**src/rtl/casilla_cursor.sv**
```systemverilog
// casilla_cursor: board-cell cursor that skips occupied cells and offers a chosen free cell over valid/ready
module casilla_cursor #(
  parameter int N_CELLS = 9,
  parameter int IDX_W   = 4
) (
  input  logic               clk,
  input  logic               rst_n,
  input  logic               enable,
  input  logic               next,
  input  logic               select,
  input  logic [N_CELLS-1:0] occupied,
  input  logic               cell_ready,
  output logic [IDX_W-1:0]   cell_idx,
  output logic               cell_valid,
  output logic               busy,
  output logic               no_free
);
  localparam logic [1:0] IDLE   = 2'd0;
  localparam logic [1:0] SEEK   = 2'd1;
  localparam logic [1:0] COMMIT = 2'd2;
  localparam logic [1:0] FULL   = 2'd3;
  localparam int OW = 1 << IDX_W;
  localparam logic [IDX_W-1:0] LAST = IDX_W'(N_CELLS - 1);
  localparam logic [IDX_W:0] STEPS_ALL = (IDX_W + 1)'(N_CELLS);
  logic [1:0]       state;
  logic [IDX_W-1:0] cursor, cursor_inc;
  logic [IDX_W:0]   steps;
  logic             next_q, select_q, nr, sr, cur_occ;
  logic [OW-1:0]    occ_ext;
  // widen so the cursor can index the vector for any legal IDX_W
  assign occ_ext    = OW'(occupied);
  assign cur_occ    = occ_ext[cursor];
  assign cursor_inc = cursor == LAST ? '0 : cursor + IDX_W'(1);
  assign nr         = next & ~next_q & enable;
  assign sr         = select & ~select_q & enable;
  always_ff @(posedge clk or negedge rst_n) begin
    if (!rst_n) begin
      state    <= IDLE;
      cursor   <= '0;
      steps    <= '0;
      next_q   <= 1'b0;
      select_q <= 1'b0;
    end else begin
      next_q   <= next;
      select_q <= select;
      case (state)
        IDLE:
          if (sr && !cur_occ) state <= COMMIT;
          else if (nr || cur_occ) begin
            cursor <= cursor_inc;
            steps  <= (IDX_W + 1)'(1);
            state  <= SEEK;
          end
        SEEK:
          if (!cur_occ) state <= IDLE;
          else if (steps == STEPS_ALL) state <= FULL;
          else begin
            cursor <= cursor_inc;
            steps  <= steps + (IDX_W + 1)'(1);
          end
        COMMIT:
          if (cell_ready) state <= IDLE;
        default:
          if (!(&occupied)) state <= IDLE;
      endcase
    end
  end
  assign cell_idx   = cursor;
  assign cell_valid = state == COMMIT;
  assign busy       = state == SEEK;
  assign no_free    = state == FULL;
endmodule

```
**config.mk**
```make
export PLATFORM = asap7
export DESIGN_NAME = casilla_cursor
export DESIGN_NICKNAME = d
export VERILOG_FILES = /design/src/rtl/casilla_cursor.sv
export SDC_FILE = /design/constraint.sdc
export NUM_CORES = 1
export LEC_CHECK = 0
export ABC_AREA = 1
export BUFFER_PORTS_ARGS = -buffer_cell BUFx2_ASAP7_75t_R
export CAP_MARGIN = 10
export CORE_MARGIN = 1
export CORE_UTILIZATION = 25
export CORNER = TC
export DETAILED_ROUTE_END_ITERATION = 12
export GPL_TIMING_DRIVEN = 0
export HOLD_SLACK_MARGIN = 8.0
export SLEW_MARGIN = 20
export SYNTH_ARGS = -nofsm -noshare
export SYNTH_HDL_FRONTEND = slang
export SYNTH_SLANG_ARGS = --single-unit
```
**constraint.sdc**
```tcl
# times in ps, capacitances in fF
create_clock -name clk -period 350 [get_ports clk]
set_clock_uncertainty 15 [all_clocks]
set_input_delay 52.5 -clock clk [delete_from_list [all_inputs] [get_ports clk]]
set_output_delay 52.5 -clock clk [all_outputs]
set_load 0.5 [all_outputs]
```
* After elaboration in Yosys (flattened, before gate mapping)
Cells that the tools add are included.
** Storage, ports and cells
- Register bits :: 13
- Bits of input ports :: 15
- Output and inout bits :: 7
- Word-level logic and storage cells :: 55
** Cells by class
- $add $sub $neg :: 2
- $lt $le $gt $ge :: 1
- Equality and inequality tests :: 13
- Muxes and demuxes :: 20
- Bitwise gates (word level) :: 6
- Reduce and logical (&&, ||, !) cells :: 8
** Operators with widths (number)
- $mux W4 :: 5
- $mux W5 :: 4
- $mux W2 :: 6
- $pmux W5 S2 :: 1
- $reduce_and A9 Y1 :: 1
- $ne A2 B2 Y1 const B :: 4
- $pmux W4 S2 :: 1
- $pmux W2 S3 :: 1
- $add A5 B1 Y5 const B :: 1
- $eq A5 B4 Y1 const B :: 1
- $lt A4 B5 Y1 const B :: 1
- $reduce_and A5 Y1 :: 1
- $add A4 B1 Y4 const B :: 1
- $and A1 B1 Y1 :: 4
- $bmux W1 S4 :: 1
- $eq A2 B2 Y1 const B :: 2
- $eq A4 B4 Y1 const B :: 1
- $ne A4 B3 Y1 const B :: 1
- $reduce_and A4 Y1 :: 1
- $ne A3 B2 Y1 const B :: 1
- $ne A3 B3 Y1 const B :: 1
- $eq A2 B1 Y1 const B :: 1
- $logic_not A2 Y1 :: 1
- $ne A2 B1 Y1 const B :: 1
- 6 further kinds :: 7

* Depth between registers and ports, before layout
Gate-level depths: netlist of the first run.
- Depth after elaboration :: 7
- Mapped depth :: 12
- Gate-level depth less buffers :: 11

* Least setup slack after synthesis of the first run
Ideal clock, no wire load.
- Kind :: register -> register
- Start :: reg cursor[1] (netlist: cell_idx[1])
- End :: reg steps[0]
- Setup time :: 22.3 ps
- Arrival :: 284.9 ps
- Data required time :: 312.7 ps
- Path slack :: 27.8 ps
- Cell stages (with the launch flop) :: 10
- Path buffers :: 1
- Clock period less this slack :: 322.2 ps
- Path through :: DFFASRHQNx1 > AND2x4 > NAND2x2 > NOR2x2 > AND2x4 > AOI21x1 > AND3x1 > BUFx6f > OAI21x1 > NAND2x2
** On the way
- Longest elaborated chain between the ends :: 6
- Elaborated cells on any way between the ends :: 9
- Those cells by class :: eq/ne (3); mux (2); reduce/logical (4)
** Ends and longest elaborated chain
- from (decl) :: RTL line 26 : logic [IDX_W-1:0] cursor, cursor_inc;
- from (signal assigned) :: RTL line 50 : cursor <= cursor_inc;
- from (signal assigned) :: RTL line 58 : cursor <= cursor_inc;
- $bmux W1 S4 * :: RTL line 32 : assign cur_occ = occ_ext[cursor];
- $mux W1 (not written as such) * :: RTL line 32
- $logic_not A1 Y1
- $logic_and A1 B1 Y1 :: RTL line 48 : if (sr && !cur_occ) state <= COMMIT;
- $ne A2 B2 Y1 (no line)
- $reduce_and A5 Y1 (no line) *
- to (signal assigned) :: RTL line 51 : steps <= (IDX_W + 1)'(1);
- to (signal assigned) :: RTL line 59 : steps <= steps + (IDX_W + 1)'(1);
- to (decl) :: RTL line 27 : logic [IDX_W:0] steps;
Mark *: on every way between the ends. The rest lies on a longest branch, timed or not. The select of a mux whose other input is x is not followed.
A chain may end at the register's enable or synchronous reset.

* Final worst setup path of the first run
Ends and elaborated chain as after synthesis.

==> results of run 1 <==
==> synthesized netlist by cell type, types with 3 or more instances <==
master       instances
OA21x2               3
NAND2x1             12
DFFASRHQNx1         13
NOR2x2               6
NAND2x2             12
AO21x1               3
INVx2                5
AND2x2               4
AOI21x1             11
NOR2x1              10
AND3x1               8
NAND3x1             10
OAI21x1             17
INVx1               19
==> placed cells by master, fill, tap and decap left out, drive strengths merged <==
| cell type | n |
|---|---|
| OAI21 | 17 |
| NAND2 | 24 |
| AO21 | 3 |
| NOR2 | 16 |
| AOI211 | 1 |
| NOR3 | 1 |
| NAND3 | 10 |
| AND3 | 8 |
| AND5 | 1 |
| BUF | 32 |
| TIEHI | 13 |
| AOI21 | 11 |
| AND2 | 6 |
| XOR2 | 1 |
| AOI22 | 1 |
| INV | 25 |
| AND4 | 2 |
| DFFASRHQN | 13 |
| OA21 | 3 |
| OR3 | 2 |
==> sequential cells by signal, indices dropped and copies added, names as in the netlist <==
register	count
steps	5
state	2
next_q	1
cell_idx	4
select_q	1
==> cell families after synthesis <==
kind of cell           after synthesis  synth area share
XOR/XNOR                             1          0.008308
AO/OA/AOI/OAI                       36            0.2153
other                                1          0.002266
flip-flops                          13            0.2553
buffers and inverters               28           0.09668
AND/OR/NAND/NOR                     70            0.4222
==> what timing repair did <==
item | in CTS | in global routing
hold endpoints to repair | 15 | 0
hold buffers | 4 | 0
setup buffers | 0 | 0
endpoints found under the setup margin | 0 | 0
gates resized for setup | 0 | 0
==> layer usage <==
metal | wire [µm] | GRT usage
M7 | 0 | 0
M6 | 0 | 0
M5 | 4 | 0.005185
M4 | 27 | 0.01676
M3 | 154 | 0.07284
M2 | 154 | 0.09256
==> cell type report <==
class	instances	area [µm²]
inverters	25	1.312
flip-flops and latches	13	4.928
well taps	64	1.866
clock buffers	4	0.2916
repair buffers	25	1.823
tie cells	13	0.5686
fillers	362	51.77
multi-input cells	107	12.47
plain buffers	3	0.5540
==> worst register-to-register path: cells and delay by family, from the launching register on <==
family | cells | stage delay, ps
AOI/OAI and AO/OA | 2 | 48
DFF | 1 | 90
buffers and inverters | 1 | 27
and+or+nand+nor | 6 | 145
==> worst paths after layout <==
check	from	end	slack [ps]	depth (start not counted)
worst max-delay path	cell_idx[1]	steps[0]	10	9
worst min-delay path	rst_n	steps[2]	9	2
worst max register to register	cell_idx[1]	steps[0]	10	9
worst min register to register	steps[2]	steps[2]	58	3
max in group asynchronous	rst_n	cell_idx[2]	290	2
min in group clk	select	select_q	11	2
==> power by group through the flow <==
stage	combinational (mW)	clock, mW	sequential [mW]
2_1_floorplan	0.292	0	0.0781
3_3_place_gp	0.328	0	0.0798
3_5_place_dp	0.330	0	0.0801
4_1_cts	0.331	0.0285	0.0788
5_1_grt	0.345	0.0295	0.0798
6_report	0.327	0.0275	0.0785
==> impl_metrics.env, run 1 <==
export IMPL_grt_max_degree=14
export IMPL_routabilityCongestion=0.5478
export IMPL_clkTransAtPathRegs_ps=27
export IMPL_nNetsFinal=206
export IMPL_place_ws_ps=12.05
export IMPL_htreeDepth=1
export IMPL_yosysWarnings=1
export IMPL_pwr_share_seq=0.181
export IMPL_cts_tree="built"
export IMPL_first_global_vias=1251
export IMPL_grt_pass1_wl_um=570
export IMPL_syn_instance_count=149
export IMPL_slew_viol_final=0
export IMPL_drc=0
export IMPL_yosysTopAreaCellShare=0.2553
export IMPL_crit_required_ps=361
export IMPL_syn_area_um2=19.30
export IMPL_cp_end_kind="flip-flop"
export IMPL_port_buffers=21
export IMPL_crit_family="simple AND/OR/NAND/NOR gates"
export IMPL_dp_cells=246
export IMPL_slowest_delay_ps=90
export IMPL_drt_pre_antenna_iters=3
export IMPL_die_h_um=10.79
export IMPL_hold_viol=0
export IMPL_final_util=0.3150
export IMPL_synth_flop_cell="DFFASRHQNx1"
export IMPL_worst_slew_pin_transition_ps=70.75
export IMPL_combPwrFrac=0.755
export IMPL_fin_crit_ps=340.0
export IMPL_postRouteAntennaNets=0
export IMPL_fin_area_um2=23.81
export IMPL_hpwl_um=278
export IMPL_final_setup_viol_count=0
export IMPL_placedInstanceArea_um2=23.23
export IMPL_power_uw=433.0
export IMPL_start_util=0.2554
export IMPL_clock_tree_root_cell="BUFx2"
export IMPL_yosysUniqueCellTypes=26
export IMPL_grt_util_all_layers=0.03848
export IMPL_io_pins=22
export IMPL_switchingPower_uw=238.9
export IMPL_whs_ps=8.697
export IMPL_fin_crit_sh=0.9714
export IMPL_intPower_uw=194.0
export IMPL_drt_vias_per_instance=5.142
export IMPL_layout_setup_ws_ps=9.995
export IMPL_critPathBufInv=1
export IMPL_seq_area_frac_synth=0.2553
export IMPL_clockPowerShare=0.063
export IMPL_core_rowCount=32
export IMPL_core_area_um2=75.58
export IMPL_dieWidth_um=10.79
export IMPL_clk_latency_ps=43
export IMPL_swShare=0.5519
export IMPL_worstSetupPathType="reg -> reg"
export IMPL_crit_slowest_cell="DFFASRHQNx1"
export IMPL_overflow=0
export IMPL_drtIter0Drc=17
export IMPL_avgSynthCellArea_um2=0.1296
export IMPL_grt_setup_unrepaired="false"
export IMPL_drt_wl_total_um=340
export IMPL_clockBufferDepth=2
export IMPL_p_leak_nw=16.55
export IMPL_ys_ff_latch=13
export IMPL_worstPathCellList="AND2x4 > NAND2x2 > NOR2x2 > AND2x4 > AOI21x1 > AND3x1 > BUFx6f > OAI21x1 > NAND2x2"
export IMPL_dieArea_um2=116.4
export IMPL_hp_class="in -> async"
export IMPL_critPathLaunchType="flip-flop"
export IMPL_synthArstFlopShare=1.000
export IMPL_powerDensity_nw_per_um2=18180
export IMPL_yosysTopAreaCell="DFFASRHQNx1"
export IMPL_drive_gt1_frac=0.3474
export IMPL_vias=1306
export IMPL_status="finished clean"
export IMPL_cts_sinks=13
export IMPL_crit_fanout=10
export IMPL_synthTopCellsByArea="DFFASRHQNx1, OAI21x1, NAND2x2"
export IMPL_cap_violations=0
export IMPL_diodes=0
export IMPL_layout_cells_non_filler=254
export IMPL_cts_made_buffers=3
export IMPL_cp_arrival_ps=351
export IMPL_fmax_ghz=2.941
export IMPL_tns_ps=0
export IMPL_slew_headroom=0.7789
export IMPL_area_growth_pct=23.34
export IMPL_wire_per_inst_um=1.339
export IMPL_vdd_drop_max_mv=2.719
Note: power is estimated with default switching activity, not from simulation.
==> run 2, diff against run 1 <==
ABC_CLOCK_PERIOD_IN_PS = 310   (was default)
clock period = 310 ps   (was 350 ps; I/O delays follow)
==> impl_metrics.env, run 2 (synthesis results as in run 1) <==
export IMPL_cp_end_kind="flip-flop"
export IMPL_drt_vias_per_instance=5.202
export IMPL_n_fill_cell=380
export IMPL_worst_slew_pin_transition_ps=71.64
export IMPL_area_growth_pct=29.83
export IMPL_drt_pre_antenna_iters=2
export IMPL_start_util=0.2554
export IMPL_largest_register="steps"
export IMPL_cp_arrival_ps=356
export IMPL_fin_crit_ps=333.5
export IMPL_worstSetupPathType="reg -> reg"
export IMPL_hp_class="in -> async"
export IMPL_final_setup_viol_count=11
export IMPL_largest_register_ffs=5
export IMPL_multi_input_comb_area_um2=12.76
export IMPL_p_leak_nw=18.08
export IMPL_postRouteAntennaNets=0
export IMPL_place_ws_ps=-25.68
export IMPL_core_area_um2=75.58
export IMPL_wire_per_inst_um=1.367
export IMPL_vias=1389
export IMPL_routabilityCongestion=0.5203
export IMPL_clk_latency_ps=44
export IMPL_dieWidth_um=10.79
export IMPL_fin_area_um2=25.06
export IMPL_crit_required_ps=333
export IMPL_diodes=0
export IMPL_first_global_vias=1336
export IMPL_grt_util_all_layers=0.04067
export IMPL_final_common_cell="BUFx2"
export IMPL_critPathLaunchType="flip-flop"
export IMPL_cts_tree="built"
export IMPL_dieArea_um2=116.4
export IMPL_nNetsFinal=219
export IMPL_clock_tree_root_cell="BUFx2"
export IMPL_fmax_ghz=2.998
export IMPL_drive_gt1_frac=0.3892
export IMPL_tns_ps=-213.9
export IMPL_status="finished, violations left"
export IMPL_htreeDepth=1
export IMPL_drc=0
export IMPL_hold_viol=0
export IMPL_drtIter0Drc=25
export IMPL_vdd_drop_max_mv=3.079
export IMPL_cts_made_buffers=3
export IMPL_placedInstanceArea_um2=23.20
export IMPL_layout_setup_ws_ps=-23.54
export IMPL_port_buffers=21
export IMPL_drt_wl_total_um=365
export IMPL_grt_setup_unrepaired="true"
export IMPL_slew_headroom=0.7761
export IMPL_cap_violations=0
export IMPL_register_area_um2=4.928
export IMPL_grt_pass1_wl_um=600
export IMPL_hpwl_um=281.6
export IMPL_layout_cells_non_filler=267
export IMPL_fin_crit_sh=1.076
export IMPL_clockBufferDepth=2
export IMPL_clkTransAtPathRegs_ps=27
export IMPL_io_pins=22
export IMPL_mostFrequentLayoutCells="BUFx2, INVx1, OAI21x1"
export IMPL_overflow=0
export IMPL_cts_sinks=13
export IMPL_die_h_um=10.79
export IMPL_core_rowCount=32
export IMPL_dp_cells=246
export IMPL_crit_fanout=8
export IMPL_powerDensity_nw_per_um2=21390
export IMPL_grt_max_degree=14
export IMPL_violations="negative setup slack"
export IMPL_slew_viol_final=0
-- run 2: final timing paths --
kind                       cells past startpoint           to  slack [ps]        start
setup / recovery                              11     steps[2]         -24  cell_idx[0]
hold reg to reg                                3     steps[2]          57     steps[2]
hold / removal                                 3  cell_idx[2]          18        rst_n
min in group clk                               3       next_q          22         next
setup reg to reg                              11     steps[2]         -24  cell_idx[0]
max in group asynchronous                      3       next_q         241        rst_n
-- run 2: worst max-delay path: stages, from the launching register on --
cell	delay (ps)
DFFASRHQNx1	64
BUFx12	34
AND2x4	24
NAND2x2	13
NOR2x2	15
AND2x4	24
INVx2	8
OAI21x1	21
OAI21x1	33
NOR2x2	33
NAND3x1	28
NAND2x2	11
-- run 2: report_power, final --
part / switching (mW) / total, mW / leakage (nW) / internal, mW
combinational: 0.255 / 0.421 / 15.7 / 0.167
sequential: 0.0169 / 0.0843 / 2.13 / 0.0674
clock: 0.0175 / 0.0306 / 0.273 / 0.0131
total: 0.289 / 0.536 / 18.1 / 0.247
-- run 2: per-layer routing --
| layer | routed length [µm] | GRT usage | share of wire |
|---|---|---|---|
| M4 | 32 | 0.01747 | 0.088 |
| M5 | 6 | 0.006667 | 0.016 |
| M3 | 173 | 0.07667 | 0.47 |
| M7 | 0 | 0 | 0 |
| M2 | 152 | 0.09729 | 0.42 |
| M6 | 0 | 0 | 0 |
-- run 2: area by class of cell --
| cell class | instances | area share |
|---|---|---|
| buffer | 3 | 0.02094 |
| clock buffer | 4 | 0.01163 |
| inverter | 25 | 0.05236 |
| multi-input combinational | 109 | 0.5090 |
| sequential | 13 | 0.1966 |
| tap | 64 | 0.07446 |
| tie | 13 | 0.02269 |
| timing repair buffer | 36 | 0.1123 |
-- run 2: through the flow --
step / util / total power, mW / hold WS (ps)
6_report: 0.3316 / 0.5362 / 17.89
5_1_grt: 0.3316 / 0.5613 / 18.90
4_1_cts: 0.3250 / 0.5187 / 18.76
3_5_place_dp: 0.3069 / 0.4631 / 38.15
3_3_place_gp: 0.3069 / 0.4612 / 37.92
2_1_floorplan: - / 0.4175 / 10.34
-- run 2: what timing repair did --
action,in CTS,in global routing
hold buffers,6,0
setup buffers,5,4
setup endpoints to repair,11,12
pin swaps,13,7
cloned,1,1
resized for setup,1,1
endpoints found under the hold margin,15,0
==> run 3, diff against run 2 <==
CELL_PAD_IN_SITES_DETAIL_PLACEMENT = 0   (was default)
CELL_PAD_IN_SITES_GLOBAL_PLACEMENT = 1   (was default)
CORE_UTILIZATION = 41   (was 25)
PLACE_DENSITY_LB_ADDON = 0.1   (was default)
==> impl_metrics.env, run 3 (synthesis results as in run 1) <==
export IMPL_n_fill_cell=272
export IMPL_status="finished, violations left"
export IMPL_slew_headroom=0.7777
export IMPL_crit_fanout=8
export IMPL_hold_viol=0
export IMPL_fmax_ghz=3.084
export IMPL_rr_endpoint="steps[3]"
export IMPL_cts_sinks=13
export IMPL_diodes=0
export IMPL_largest_register="steps"
export IMPL_fin_area_um2=25.09
export IMPL_area_growth_pct=29.98
export IMPL_layout_setup_ws_ps=-14.30
export IMPL_dieWidth_um=8.861
export IMPL_fin_crit_ps=324.3
export IMPL_crit_family="simple AND/OR/NAND/NOR gates"
export IMPL_rr_worst_depth=11
export IMPL_swShare=0.5321
export IMPL_grt_pass1_wl_um=660
export IMPL_vdd_drop_max_mv=3.710
export IMPL_crit_required_ps=334
export IMPL_worst_slew_pin_transition_ps=71.13
export IMPL_critPathLaunchType="flip-flop"
export IMPL_switchingPower_uw=296.1
export IMPL_clk_latency_ps=43
export IMPL_mostFrequentLayoutCells="BUFx2, INVx1, OAI21x1"
export IMPL_violations="negative setup slack"
export IMPL_cts_tree="built"
export IMPL_worstPathCellList="BUFx12 > AND2x4 > NAND2x2 > NOR2x2 > AND2x4 > INVx2 > OAI21x1 > AOI21x1 > NOR2x2 > NAND3x1 > NAND2x2"
export IMPL_slew_viol_final=0
export IMPL_rrSetupSlack_ps=-14
export IMPL_hpwl_um=295.3
export IMPL_hp_class="in -> async"
export IMPL_start_util=0.4203
export IMPL_htreeDepth=1
export IMPL_wl_m2_um=148
export IMPL_drt_vias_per_instance=5.680
export IMPL_pwr_share_seq=0.150
export IMPL_intPower_uw=260.4
export IMPL_fin_crit_sh=1.046
export IMPL_drive_gt1_frac=0.4078
export IMPL_first_global_vias=1444
export IMPL_p_leak_nw=18.77
export IMPL_final_setup_viol_count=11
export IMPL_drt_wl_total_um=392
export IMPL_crit_slowest_cell="DFFASRHQNx1"
export IMPL_port_buffers=21
export IMPL_clkTransAtPathRegs_ps=25
export IMPL_cp_end_kind="flip-flop"
export IMPL_dr_wl_m4_um=31
export IMPL_clockBufferDepth=2
export IMPL_clockPowerShare=0.054
export IMPL_cp_depth=11
export IMPL_cp_arrival_ps=348
export IMPL_layout_cells_non_filler=256
export IMPL_overflow=0
export IMPL_dp_cells=232
export IMPL_drt_pre_antenna_iters=3
export IMPL_grt_max_degree=14
export IMPL_worstSetupPathType="reg -> reg"
export IMPL_drtIter0Drc=26
export IMPL_die_h_um=8.861
export IMPL_critPathBufInv=2
export IMPL_wire_per_inst_um=1.531
export IMPL_grt_setup_unrepaired="true"
export IMPL_io_pins=22
export IMPL_grt_util_all_layers=0.06675
export IMPL_cts_made_buffers=3
export IMPL_placedInstanceArea_um2=22.79
export IMPL_combPwrFrac=0.796
export IMPL_core_rowCount=25
export IMPL_drc=0
export IMPL_nNetsFinal=222
export IMPL_dieArea_um2=78.52
export IMPL_routabilityCongestion=0.5203
export IMPL_final_common_cell="BUFx2"
export IMPL_vias=1454
export IMPL_clock_tree_root_cell="BUFx2"
export IMPL_slowest_delay_ps=63
export IMPL_cap_violations=0
export IMPL_postRouteAntennaNets=0
export IMPL_r2r_start="cell_idx[0]"
export IMPL_core_area_um2=45.93
export IMPL_largest_register_ffs=5
export IMPL_wl_m3_um=202
export IMPL_powerDensity_nw_per_um2=22180
-- run 3: changes by cell type in the layout (fill, tap and decap cells not counted) --
cell and delta:
NAND2x2 +1, NOR2x2 +1, BUFx6f +1, BUFx3 +2, NOR2x1 -1, NAND2x1 -1
-- run 3: worst reg2reg max path, stage delays in order (launching register included) --
cell and delay, ps:
DFFASRHQNx1 63, BUFx12 35, AND2x4 25, NAND2x2 14, NOR2x2 15, AND2x4 25, INVx2 8, OAI21x1 18
AOI21x1 33, NOR2x2 32, NAND3x1 28, NAND2x2 11
-- run 3: worst max path at each step --
stage | from | end | slack, ps
floorplan | cell_idx[1] | steps[0] | -8
CTS | cell_idx[0] | steps[3] | -14
global route | cell_idx[0] | steps[3] | -27
global placement | cell_idx[1] | steps[0] | -24
detailed placement | cell_idx[1] | steps[0] | -25
finish | cell_idx[0] | steps[3] | -14
-- run 3: power by group through the flow --
stage	clock network, mW	logic (mW)	registers (mW)
2_1_floorplan	0	0.330	0.0872
3_3_place_gp	0	0.371	0.0895
3_5_place_dp	0	0.374	0.0897
4_1_cts	0.0309	0.436	0.0844
5_1_grt	0.0326	0.465	0.0847
6_report	0.0301	0.443	0.0836
-- run 3: area by class of cell --
cell class / instances / area, µm² / area share
multi-input cells: 109 / 12.87 / 0.5131
flip-flops and latches: 13 / 4.928 / 0.1964
repair buffers: 39 / 3.135 / 0.1249
well taps: 50 / 1.458 / 0.05811
inverters: 25 / 1.312 / 0.05230
tie cells: 13 / 0.5686 / 0.02266
plain buffers: 3 / 0.5249 / 0.02092
clock buffers: 4 / 0.2916 / 0.01162
-- run 3: stage by stage --
stage	setup WS, ps	power, mW	util	setup TNS [ps]	hold WS [ps]
after floorplan	-7.713	0.4175	-	-71.92	10.34
after global placement	-24.14	0.4603	0.4962	-250.2	37.80
after detailed placement	-25.10	0.4635	0.4962	-251.6	38.29
after CTS	-14.11	0.5518	0.5406	-121.4	19.79
after global routing	-26.93	0.5820	0.5463	-229.0	18.97
final	-14.30	0.5565	0.5463	-117.2	20.24
-- run 3: repair_timing --
item	4_1_cts	5_1_grt
pin swaps	15	7
gates cloned	2	0
setup endpoints to repair	11	11
resized for setup	5	0
setup buffers	9	3
hold endpoints to repair	15	0
hold buffers	6	0
-- run 3: metal layers --
metal	GRT usage	up-vias	part of all wire
M1	-	586	-
M2	0.1422	798	0.38
M3	0.1416	60	0.52
M4	0.01903	10	0.079
M5	0.01827	0	0.023
M6	0	0	0
M7	0	-	0
